`src/rtl/serial_adder_param.sv`:
```
// Multi-cycle adder: sums two WIDTH-bit operands plus carry-in, DIGIT bits per clock,
// with a start/busy/done handshake. Results load only on the edge that enters DONE.
module serial_adder_param #(
  parameter int WIDTH = 8,
  parameter int DIGIT = 1
) (
  input  logic             clk,
  input  logic             rst,
  input  logic             start,
  input  logic [WIDTH-1:0] a,
  input  logic [WIDTH-1:0] b,
  input  logic             cin,
  output logic             busy,
  output logic             done,
  output logic [WIDTH-1:0] sum,
  output logic             cout,
  output logic             overflow
);

  localparam int N  = (DIGIT > 0) ? WIDTH / DIGIT : 1;
  localparam int CW = (N > 1) ? $clog2(N) : 1;

  generate
    if (WIDTH < 1 || DIGIT < 1 || (WIDTH % DIGIT) != 0) begin : g_bad_params
      $fatal(1, "serial_adder_param: DIGIT must be >= 1 and divide WIDTH");
    end
  endgenerate

  typedef enum logic [1:0] {IDLE, RUN, DONE} state_t;

  state_t           state_reg, state_next;
  logic [WIDTH-1:0] a_reg, b_reg, psum_reg, psum_next;
  logic             carry_reg, a_msb_reg, b_msb_reg;
  logic [CW-1:0]    count_reg;
  logic [DIGIT:0]   dsum;
  logic             last, accept, ovf_final;

  assign busy   = (state_reg == RUN);
  assign done   = (state_reg == DONE);
  assign last   = (count_reg == CW'(N - 1));
  assign accept = start && (state_reg == IDLE || state_reg == DONE);

  // One digit of the addition; its result enters the partial sum from the top.
  always_comb begin
    dsum = {1'b0, a_reg[DIGIT-1:0]} + {1'b0, b_reg[DIGIT-1:0]} + (DIGIT+1)'(carry_reg);
    psum_next = psum_reg >> DIGIT;
    psum_next[WIDTH-1 -: DIGIT] = dsum[DIGIT-1:0];
    ovf_final = (a_msb_reg == b_msb_reg) && (psum_next[WIDTH-1] != a_msb_reg);
  end

  always_ff @(posedge clk or posedge rst) begin
    if (rst) state_reg <= IDLE;
    else     state_reg <= state_next;
  end

  always_comb begin
    state_next = state_reg;
    case (state_reg)
      IDLE:    if (start) state_next = RUN;
      RUN:     if (last) state_next = DONE;
      DONE:    state_next = start ? RUN : IDLE;
      default: state_next = IDLE;
    endcase
  end

  always_ff @(posedge clk or posedge rst) begin
    if (rst) begin
      a_reg     <= '0;
      b_reg     <= '0;
      psum_reg  <= '0;
      carry_reg <= 1'b0;
      a_msb_reg <= 1'b0;
      b_msb_reg <= 1'b0;
      count_reg <= '0;
      sum       <= '0;
      cout      <= 1'b0;
      overflow  <= 1'b0;
    end else if (accept) begin
      a_reg     <= a;
      b_reg     <= b;
      psum_reg  <= '0;
      carry_reg <= cin;
      a_msb_reg <= a[WIDTH-1];
      b_msb_reg <= b[WIDTH-1];
      count_reg <= '0;
    end else if (state_reg == RUN) begin
      a_reg     <= a_reg >> DIGIT;
      b_reg     <= b_reg >> DIGIT;
      psum_reg  <= psum_next;
      carry_reg <= dsum[DIGIT];
      count_reg <= count_reg + CW'(1);
      if (last) begin
        sum      <= psum_next;
        cout     <= dsum[DIGIT];
        overflow <= ovf_final;
      end
    end
  end

endmodule

```
`config.mk`:
```
export PLATFORM = ihp-sg13g2
export DESIGN_NAME = serial_adder_param
export DESIGN_NICKNAME = d
export VERILOG_FILES = /design/src/rtl/serial_adder_param.sv
export SDC_FILE = /design/constraint.sdc
export NUM_CORES = 1
export LEC_CHECK = 0
export ABC_AREA = 0
export ABC_CLOCK_PERIOD_IN_PS = 1380
export BUFFER_PORTS_ARGS = -buffer_cell sg13g2_buf_2
export CAP_MARGIN = 20
export CORE_UTILIZATION = 40
export DETAILED_ROUTE_END_ITERATION = 10
export GPL_ROUTABILITY_DRIVEN = 0
export PLACE_DENSITY = 0.68
export SLEW_MARGIN = 30
export SYNTH_ARGS = -nofsm -noshare
export SYNTH_HDL_FRONTEND = slang
export SYNTH_SLANG_ARGS = --single-unit
```
`constraint.sdc`:
```
create_clock -name clk -period 1.38 [get_ports clk]
set_clock_uncertainty 0.15 [all_clocks]
set_input_delay 0.207 -clock clk [delete_from_list [all_inputs] [get_ports clk]]
set_output_delay 0.207 -clock clk [all_outputs]
set_load 0.01 [all_outputs]
```
## Yosys cells after proc, flatten, opt, wreduce, memory -nomap -nowiden

Cells that the tools add are included.
Widths: inputs -> output; s select.

| word-level totals | value |
|---|---|
| bits in registers | 42 |
| bits of input ports | 20 |
| output and inout port bits | 12 |

| operators by class | value |
|---|---|
| $add $sub $neg | 3 |
| equal/unequal tests | 7 |
| muxes and demuxes | 14 |
| bitwise gates (word level) | 1 |
| reductions and logical operators | 7 |

Operator list:

| cell | number |
|---|---|
| $mux 8 | 6 |
| $mux 3 | 2 |
| $pmux 2 s3 | 1 |
| $mux 2 | 2 |
| $add 3x1->3 const B | 1 |
| $eq 3x3->1 const B | 1 |
| $mux 1 | 3 |
| $reduce_and 3->1 | 1 |
| $add 1x1->2 | 1 |
| $add 2x1->2 | 1 |
| $eq 2x1->1 const B | 1 |
| $eq 2x2->1 const B | 1 |
| $logic_and 1x1->1 | 2 |
| $logic_not 2->1 | 1 |
| $ne 2x1->1 const B | 1 |
| $ne 2x2->1 const B | 1 |
| $reduce_and 2->1 | 1 |
| $reduce_bool 2->1 | 1 |
| $eq 1x1->1 | 1 |
| $logic_or 1x1->1 | 1 |
| $ne 1x1->1 | 1 |
| $not 1->1 | 1 |

## Logic depth before layout (Yosys ltp)

Gate-level depths: netlist of the first run.

| logic depth | value |
|---|---|
| depth in word-level cells | 5 |
| depth in mapped cells | 6 |
| depth with buffers taken out | 5 |

## Least setup slack after synthesis of the first run

Ideal clock, no wire load.

| path | value |
|---|---|
| kind | reg-to-reg |
| start | register b_reg[0] |
| end | register overflow |
| library setup time | 122 ps |
| data arrival time | 699 ps |
| required time | 1108 ps |
| setup slack | 409 ps |
| cell stages (with the launch flop) | 5 |
| path through | dfrbpq_1 -> xnor2_1 -> xnor2_1 -> mux2_1 -> a21oi_1 |

| on the way | value |
|---|---|
| word-level cells in the longest chain between the ends | 4 |

RTL lines:

| element | RTL line | source |
|---|---|---|
| from (decl) | 32 | `logic [WIDTH-1:0] a_reg, b_reg, psum_reg, psum_next;` |
| from (signal assigned) | 88 | `b_reg <= b_reg >> DIGIT;` |
| $add 1x1->2 | 45 | `dsum = {1'b0, a_reg[DIGIT-1:0]} + {1'b0, b_reg[DIGIT-1:0]} + (DIGIT+1)'(carry_reg);` |
| $add 2x1->2 | 45 |  |
| $ne 1x1->1 | 48 | `ovf_final = (a_msb_reg == b_msb_reg) && (psum_next[WIDTH-1] != a_msb_reg);` |
| $logic_and 1x1->1 | 48 |  |
| to (signal assigned) | 95 | `overflow <= ovf_final;` |
| to (decl) | 17 | `output logic overflow` |

No other way between the ends.
A chain may end at the register's enable or synchronous reset.

## Worst setup path in the final report of the first run

| path | value |
|---|---|
| start | register state_reg[1] |
| end | output busy |

| on the way | value |
|---|---|
| word-level cells in the longest chain between the ends | 1 |

RTL lines:

| element | RTL line | source |
|---|---|---|
| from (decl) | 31 | `state_t state_reg, state_next;` |
| from (signal assigned) | 53 | `else state_reg <= state_next;` |
| $eq 2x1->1 | 38 | `assign busy = (state_reg == RUN);` |
| to (decl) | 13 | `output logic busy,` |

No other way between the ends.

==> results of run 1 <==
==> path summary, 6_finish.rpt <==
kind                                    from  endpoint  slack (ns)
worst max-delay path            state_reg[1]      busy        0.14
worst min-delay path                    b[1]  b_reg[1]        0.03
worst max register to register  state_reg[1]  a_reg[6]        0.24
worst min register to register      a_reg[1]  a_reg[1]        0.14
max in group asynchronous                rst    sum[0]        0.63
min in group asynchronous                rst  b_reg[3]        0.13
==> routing by layer <==
metal	up-vias	global-route usage, %	wire length, um
Metal1	665	-	-
Metal2	530	12.1	2760
Metal3	2	8.42	2360
Metal4	0	0	13
Metal5	-	0	0
==> Yosys cell counts, drive strengths merged <==
cell type | instances | area share (%)
a21o | 1 | 0.40
a21oi | 5 | 1.4
a22oi | 23 | 7.9
buf | 7 | 3.3
dfrbpq | 41 | 64
inv | 13 | 2.4
mux2 | 13 | 7.5
nand2 | 31 | 7.2
nand2b | 1 | 0.46
nand3 | 2 | 0.58
nor2 | 5 | 1.4
nor2b | 2 | 0.69
o21ai | 2 | 0.58
or2 | 1 | 0.29
xnor2 | 2 | 0.92
xor2 | 2 | 0.92
==> cell families (layout without fill, tap and decap cells) <==
logic type / count (synthesis) / in the layout / share of synthesized area (%)
and+or+nand+nor: 42 / 42 / 10.6
muxes: 13 / 13 / 7.51
AOI/OAI and AO/OA: 31 / 31 / 10.4
DFF: 41 / 41 / 64.0
xor gates and xnor gates: 4 / 4 / 1.85
buffers and inverters: 20 / 81 / 5.72
==> power by group <==
group	internal (W)	switching, W
clock network	0.000255	0.000274
logic	0.000456	0.000486
registers	0.00232	0.000201
==> tightest hold or removal path, cell delays in order <==
cell and delay, ns:
buf_2 0.05, a22oi_1 0.06, nand2_1 0.03
==> stage by stage <==
| step | instance area, um^2 | total power, W | util [%] |
|---|---|---|---|
| 3_5_place_dp | 3480 | 0.00350 | 45.3 |
| 5_1_grt | 3650 | 0.00425 | 47.5 |
| 6_report | 3650 | 0.00399 | 47.5 |
| 3_3_place_gp | 3480 | 0.00346 | 45.3 |
| 2_1_floorplan | 3140 | 0.00321 | - |
| 4_1_cts | 3650 | 0.00403 | 47.5 |
==> area by class of cell <==
class / count / area, um^2
Timing Repair Buffer: 52 / 445
Inverter: 13 / 76.2
Clock inverter: 7 / 38.1
Multi-Input combinational cell: 90 / 953
Sequential cell: 41 / 2010
Fill cell: 458 / 4030
Clock buffer: 9 / 131
==> metrics.md, run 1 <==
| Metric | Value |
|---|---|
| Outcome | `completed` |
| Vias in the first global route | `1362` |
| Root Driver | `buf_4` |
| Clock buffer depth | `2` |
| Initial antenna violation count | `0` |
| Worst hold margin | `approximately 0.027 ns` |
| Crit-path cells | `nand2b_2, inv_4, buf_1, buf_2` |
| Commonest non-fill, non-tap cell in the layout | `dfrbpq_1` |
| Initial drt markers | `34` |
| P_leak | `267 nW` |
| Reg2Reg Depth | `6` |
| Setup violations, final | `0` |
| CTS H-Tree Depth | `3` |
| Period utilisation layout | `89.7%` |
| Die Area | `15300 um^2` |
| Placed Cells | `just under 200` |
| MaxCap Viol Count | `0` |
| RSZ-0062 raised after global routing | `false` |
| Postcts setup bufs | `0` |
| Share of layout cells above drive strength 1 | `about 23%` |
| Initial DRT Pass Iterations | `4` |
| I/O pin count | `32` |
| Post-CTS Resized | `0` |
| Sequential-to-total area share from yosys stat | `64.0%` |
| Crit path capture type | `output pin` |
| Critical Path Stages | `4` |
| Fin cells | `around 210` |
| Critical Path AT | `between 0.8 and 0.9 ns` |
| Core box area | `7680 um^2` |
| Die X-Extent | `124 um` |
| CP required | `1.02 ns` |
| Pre-CTS WS | `0.195 ns` |
| Tapcell Cnt | `0` |
| Post-CTS Hold Fix Bufs | `0` |
| Crit Path Max Fanout | `7` |
| Max Slew Vio Count | `0` |
| Worst Tran Pin Value | `approximately 0.18 ns` |
| HP Class | `in -> reg` |
| Post-synthesis cell count | `~150` |
| Port Buf Inserts | `31` |
| Fmax achieved | `around 0.81 GHz` |
| Routed WL per cell | `between 20 and 25 um` |
| CTS tree | `done` |
| DRT Wirelength | `around 5.1 mm` |
| Clock Latency Late Sink | `0.23 ns` |
| Post-DP HPWL | `3.95 mm` |
| Vias | `approximately 1200` |
| Mapped Area | `between 3000 and 4000 um^2` |
| Area Overhead vs Synth | `16.2%` |
| Synth cell types | `21` |
| TritonCTS Buffers | `9` |
| Avg Vias per Cell | `between 5 and 6` |
| Die height | `124 um` |
| Post-DRT Antenna Nets | `0` |
| Cell area power density | `1090 nW/um^2` |
| Max incr delay on CP | `0.18 ns` |
| Total global routing overflow | `0` |
| Row count | `23` |
| Max-fanout violation count | `0` |
| Clk sink count | `41` |
| Seq cells post-synth | `between 40 and 50` |
| Synth Warn # | `1` |
| Hold Path Depth | `3` |
| Setup CP Type | `reg -> out` |
| Fin nets | `227` |
| Buf+Inv Stages, Crit Path | `3` |
| Commonest non-fill, non-tap cells in the layout | `41 x dfrbpq_1, 33 x buf_2, 31 x nand2_1` |
| Top Family by Delay on Critical Path | `buffers and inverters` |
| Worst slew margin | `roughly 93%` |
| Tmin final | `between 1 and 1.5 ns` |
| Startpoint Class | `register` |
| Diode count | `0` |
| Final setup TNS | `0 ns` |
| Drc violations | `0` |
| Final setup margin | `0.142 ns` |
| Syn Area/Cell | `between 20 and 25 um^2` |
| Initial core utilization | `40.9%` |
| Global-route wire length before repair | `approximately 8.4 mm` |
| Largest net degree at the start of global routing | `9` |
| Syn_nets | `roughly 170` |
| Hold Vio Cnt, Final | `0` |
| Worst vdd ir | `10300 uV` |
| Gr usage total | `between 5 and 6%` |
| Clk slew on worst S/H paths | `about 0.050 ns` |
| Critical-path top delay cell | `dfrbpq_1` |
No activity file was read; power rests on OpenSTA's default activity.
==> run 2: changes to the inputs <==
- CELL_PAD_IN_SITES_DETAIL_PLACEMENT: not set -> 0
- CELL_PAD_IN_SITES_GLOBAL_PLACEMENT: not set -> 1
- PLACE_DENSITY: 0.68 -> 0.79
==> metrics.md, run 2 (synthesis results as in run 1) <==
| Metric | Value |
|---|---|
| MaxCap Viol Count | `0 (unchanged)` |
| Placed Cells | `192 (-2.0%)` |
| Worst vdd ir | `5800 uV (-44%)` |
| Cell area power density | `1100 nW/um^2 (+0.45%)` |
| Crit Path Max Fanout | `8 (+1)` |
| CP required | `1.02 ns (about the same)` |
| I/O pin count | `32 (unchanged)` |
| Postcts setup bufs | `0 (unchanged)` |
| Post-CTS Resized | `0 (unchanged)` |
| Startpoint Class | `register` |
| Commonest non-fill, non-tap cell in the layout | `dfrbpq_1` |
| Tapcell Cnt | `0 (unchanged)` |
| Initial antenna violation count | `0 (unchanged)` |
| Gr usage total | `5.14% (+0.13 points)` |
| WL Metal3 | `2.35 mm (-0.51%)` |
| HP Class | `in -> reg` |
| Diode count | `0 (unchanged)` |
| Clk sink count | `41 (unchanged)` |
| Flop2flop setup slack | `0.24 ns (about the same)` |
| Metal2 Wirelength | `2.92 mm (+5.9%)` |
| Final setup TNS | `0 ns (unchanged)` |
| Fin area | `3670 um^2 (+0.45%)` |
| Reg2Reg Depth | `6 (unchanged)` |
| Worst Tran Pin Value | `0.212 ns (+0.0340 ns)` |
| Max Slew Vio Count | `0 (unchanged)` |
| Row count | `23 (unchanged)` |
| CTS tree | `done` |
| Hold EP | `a_reg[3]` |
| Post-DP HPWL | `4.01 mm (+1.5%)` |
| Crit path capture type | `output pin` |
| Placed instance area | `3480 um^2 (unchanged)` |
| Critical path origin | `state_reg[1]` |
| Setup CP Type | `reg -> out` |
| Port Buf Inserts | `31 (unchanged)` |
| CTS H-Tree Depth | `3 (unchanged)` |
| Hold Vio Cnt, Final | `0 (unchanged)` |
| Max-fanout violation count | `0 (unchanged)` |
| Hold Path Depth | `3 (unchanged)` |
| Fin nets | `224 (-1.3%)` |
| Outcome | `completed` |
| Routed WL per cell | `25.4 um (+4.9%)` |
| Commonest non-fill, non-tap cells in the layout | `41 x dfrbpq_1, 36 x buf_2, 31 x nand2_1` |
| Area Overhead vs Synth | `16.8%` |
| Fmax achieved | `0.785 GHz (-2.8%)` |
| Worst slew margin | `91.5% (-1.4 points)` |
| Vias | `1198 (+0.084%)` |
| Tmin final | `1.27 ns (+0.0359 ns)` |
| Die height | `124 um (unchanged)` |
| Clock buffer depth | `2 (unchanged)` |
| Setup violations, final | `0 (unchanged)` |
| Total global routing overflow | `0 (unchanged)` |
| Period utilisation layout | `92.3% (+2.6 points)` |
| Initial DRT Pass Iterations | `4 (unchanged)` |
| Share of layout cells above drive strength 1 | `25.4% (+2.7 points)` |
| Post-CTS Hold Fix Bufs | `0 (unchanged)` |
| DRT Wirelength | `5.30 mm (+3.4%)` |
| RR Endpoint | `count_reg[0]` |
| Global-route wire length before repair | `8.58 mm (+2.4%)` |
| Initial core utilization | `40.9% (unchanged)` |
| Drc violations | `0 (unchanged)` |
| Clock Latency Late Sink | `0.23 ns (about the same)` |
| Critical Path AT | `0.92 ns (+0.04 ns)` |
| Die X-Extent | `124 um (unchanged)` |
| Hold path start | `a[3]` |
| Post-DRT Antenna Nets | `0 (unchanged)` |
| Core box area | `7680 um^2 (unchanged)` |
| P_leak | `270 nW (+1.1%)` |
| Initial drt markers | `43 (+26%)` |
| Root Driver | `buf_4` |
| Largest net degree at the start of global routing | `9 (unchanged)` |
| Reg2reg start | `state_reg[1]` |
| Die Area | `15300 um^2 (unchanged)` |
| Avg Vias per Cell | `5.73 (+1.5%)` |
| RSZ-0062 raised after global routing | `false` |
| Vias in the first global route | `1326 (-2.6%)` |
| Clk slew on worst S/H paths | `0.04 ns (about the same)` |
| Routed wl Metal4 | `34 um (+160%)` |
| Fin cells | `209 (-1.4%)` |
| TritonCTS Buffers | `9 (unchanged)` |
run 2: changes by cell type in the layout (fill, tap and decap cells not counted):
cell / before / now
buf_1: 18 / 9
buf_8: 0 / 1
buf_4: 10 / 11
dlygate4sd3_1: 0 / 1
buf_2: 33 / 36
run 2: worst max-delay path by stage:
| stage | slack [ns] | endpoint | cells after the start |
|---|---|---|---|
| CTS | 0.09 | busy | 4 |
| global placement | 0.27 | b_msb_reg | 5 |
| global route | 0.01 | busy | 4 |
| detailed placement | 0.24 | b_msb_reg | 5 |
| finish | 0.11 | busy | 4 |
| floorplan | 0.10 | a_msb_reg | 1 |
run 2: power breakdown:
part | internal (W) | switching (W) | total, W
sequential | 0.00232 | 0.000202 | 0.00252
clock | 0.000255 | 0.000278 | 0.000533
combinational | 0.000465 | 0.000506 | 0.000971
run 2: through the flow:
stage                     util (%)  setup WS [ns]  hold slack (ns)  power [W]
final                         47.8          0.106           0.0259    0.00403
after detailed placement      45.3          0.240            0.133    0.00352
after floorplan                  -          0.101            0.116    0.00321
after global placement        45.3          0.274            0.126    0.00346
after CTS                     47.5         0.0918           0.0171    0.00406
after global routing          47.8         0.0103          0.00520    0.00427
run 2: final cells by class:
class | instances | area (um^2)
clock buffer | 9 | 131
clock inverter | 7 | 38.1
fill | 456 | 4010
inverter | 13 | 76.2
multi-input combinational | 90 | 953
sequential | 41 | 2010
timing repair buffer | 49 | 461
run 2: layer usage:
layer | vias up | share of wire (%) | track usage, %
Metal1 | 659 | - | -
Metal2 | 533 | 55 | 13.3
Metal3 | 6 | 44 | 7.98
Metal4 | 0 | 0.64 | 0
Metal5 | - | 0 | 0
run 2: worst max-delay path, cell delays in order, from the launching register on:
cell      delay (ns)
dfrbpq_1        0.18
nand2b_2        0.16
inv_4           0.06
buf_1           0.15
buf_2           0.13
==> run 3: changes to the inputs <==
- ABC_CLOCK_PERIOD_IN_PS: 1380 -> 1500
- BUFFER_PORTS_ARGS: -buffer_cell sg13g2_buf_2 -> -buffer_cell sg13g2_buf_1
- SETUP_SLACK_MARGIN: not set -> 0.3
- clock period: 1.38 -> 1.5 ns (I/O delays scaled with it)
==> metrics.md, run 3 (synthesis results as in run 1) <==
| Metric | Value |
|---|---|
| Sequential Power Share | `62.8% (+0.2 points)` |
| Post-DP HPWL | `3.95 mm (-1.4%)` |
| Fin area | `3610 um^2 (-1.5%)` |
| Tmin final | `roughly 1.1 ns` |
| Worst vdd ir | `6710 uV (+16%)` |
| Share of layout cells above drive strength 1 | `12.4% (-13 points)` |
| Max Slew Vio Count | `0 (unchanged)` |
| Commonest non-fill, non-tap cells in the layout | `40 x dfrbpq_1, 40 x buf_1, 31 x nand2_1` |
| Combinational power share | `24.2% (about the same)` |
| Initial drt markers | `71 (+65%)` |
| Initial DRT Pass Iterations | `4 (unchanged)` |
| Drc violations | `0 (unchanged)` |
| Avg Vias per Cell | `5.83 (+1.8%)` |
| Post-DRT Antenna Nets | `0 (unchanged)` |
| I/O pin count | `32 (unchanged)` |
| MaxCap Viol Count | `0 (unchanged)` |
| Post-CTS Hold Fix Bufs | `0 (unchanged)` |
| DRT Wirelength | `5.18 mm (-2.4%)` |
| Reg area | `2010 um^2 (about the same)` |
| CTS H-Tree Depth | `3 (unchanged)` |
| Area of the multi-input gates | `953 um^2 (unchanged)` |
| Max-fanout violation count | `0 (unchanged)` |
| Routed WL per cell | `24.7 um (-2.8%)` |
| Initial antenna violation count | `0 (unchanged)` |
| Clock buffer depth | `2 (unchanged)` |
| Global-route wire length before repair | `8.55 mm (-0.34%)` |
| Clk network pwr share | `13.1% (about the same)` |
| Setup violations, final | `0 (unchanged)` |
| Diode count | `0 (unchanged)` |
| Worst slew margin | `91.2% (-0.34 points)` |
| Setup CP Type | `reg -> out` |
| Tapcell Cnt | `0 (unchanged)` |
| Critical-path top delay cell | `dfrbpq_1` |
| Fill cell count | `456 (unchanged)` |
| Area Overhead vs Synth | `15.0%` |
| Row count | `23 (unchanged)` |
| Clk slew on worst S/H paths | `0.05 ns (about the same)` |
| Vias | `1225 (+2.3%)` |
| Total global routing overflow | `0 (unchanged)` |
| Largest net degree at the start of global routing | `9 (unchanged)` |
| Final setup margin | `0.351 ns (+0.244 ns)` |
| TritonCTS Buffers | `9 (unchanged)` |
| Critical Path AT | `0.77 ns (-0.15 ns)` |
| Clock Latency Late Sink | `0.23 ns (about the same)` |
| CP required | `1.12 ns (+0.10 ns)` |
| CTS tree | `done` |
| Initial core utilization | `40.9% (unchanged)` |
| Internal power | `0.00279 W (-8.2%)` |
| Fin nets | `225 (+0.45%)` |
| Placed instance area | `3400 um^2 (-2.4%)` |
| Max incr delay on CP | `0.18 ns (about the same)` |
| Crit path capture type | `output pin` |
| Core box area | `7680 um^2 (unchanged)` |
| Startpoint Class | `register` |
| Sw Share | `24.5% (+0.030 points)` |
| Worst Tran Pin Value | `0.221 ns (+0.00864 ns)` |
| Crit-path cells | `nand2b_2, inv_4, buf_4, buf_2` |
| Pre-CTS WS | `0.245 ns (+0.00535 ns)` |
| RSZ-0062 raised after global routing | `true` |
| Die Area | `15300 um^2 (unchanged)` |
| Hold Vio Cnt, Final | `0 (unchanged)` |
| P_leak | `271 nW (+0.45%)` |
| Outcome | `completed` |
| HP Class | `in -> reg` |
| Fmax achieved | `0.870 GHz` |
| Cell area power density | `1020 nW/um^2 (-6.7%)` |
| Port Buf Inserts | `31 (unchanged)` |
| Die height | `124 um (unchanged)` |
| Root Driver | `buf_4` |
| Die X-Extent | `124 um (unchanged)` |
| Final setup TNS | `0 ns (unchanged)` |
| Vias in the first global route | `1395 (+5.2%)` |
| Clk sink count | `41 (unchanged)` |
| Gr usage total | `5.04% (-0.092 points)` |
| Period utilisation layout | `between 70% and 80%` |
| P_sw | `0.000908 W (-8.0%)` |
| Crit Path Max Fanout | `8 (unchanged)` |
==> run 3: power by group through the flow <==
stage	sequential (W)	combinational [W]	clock, W
finish	0.00232	0.000894	0.000483
floorplan	0.00231	0.000647	0
detailed placement	0.00234	0.000857	0
CTS	0.00233	0.000877	0.000499
global route	0.00236	0.00100	0.000549
global placement	0.00232	0.000816	0
==> run 3: worst paths after layout <==
check / start / endpoint / slack (ns) / cells past startpoint
min reg2reg: b_reg[4] / b_reg[4] / 0.14 / 2
max in group asynchronous: rst / sum[7] / 0.69 / 4
min: cin / carry_reg / 0.04 / 2
min in group asynchronous: rst / a_reg[7] / 0.12 / 2
max reg2reg: count_reg[0] / sum[0] / 0.39 / 4
max: state_reg[1] / busy / 0.35 / 4
==> run 3: routing by layer <==
metal | wire length, um | vias up | track usage (%)
Metal5 | 8 | - | 0
Metal4 | 32 | 4 | 0
Metal3 | 2280 | 12 | 7.64
Metal2 | 2860 | 549 | 13.3
Metal1 | - | 660 | -
==> run 3: timing repair <==
item	4_1_cts	5_1_grt
resized for setup	2	7
setup buffers	2	0
cloned	0	0
setup endpoints to repair	1	22
endpoints found under the hold margin	0	0
==> run 3: worst max-delay path, delay by kind of cell, from the launching register on <==
kind,cells,cell delay (ns)
buffers and inverters,3,0.25
DFF,1,0.18
and+or+nand+nor,1,0.12
==> run 3: cell type report <==
cell class / instances / share of cell area [%]
multi-input cells: 90 / 26.4
clock buffers: 9 / 3.62
inverters: 13 / 2.16
repair buffers: 50 / 11.1
clock inverters: 7 / 1.06
flip-flops and latches: 41 / 55.7
==> run 3: through the flow <==
stage	power, W	util, %	instances	hold WS, ns
6_report	0.00370	47.0	210	0.0412
5_1_grt	0.00392	47.0	210	0.0294
4_1_cts	0.00370	46.7	210	0.0355
3_5_place_dp	0.00320	44.2	192	0.133
3_3_place_gp	0.00314	44.2	192	0.125
2_1_floorplan	0.00296	-	151	0.116
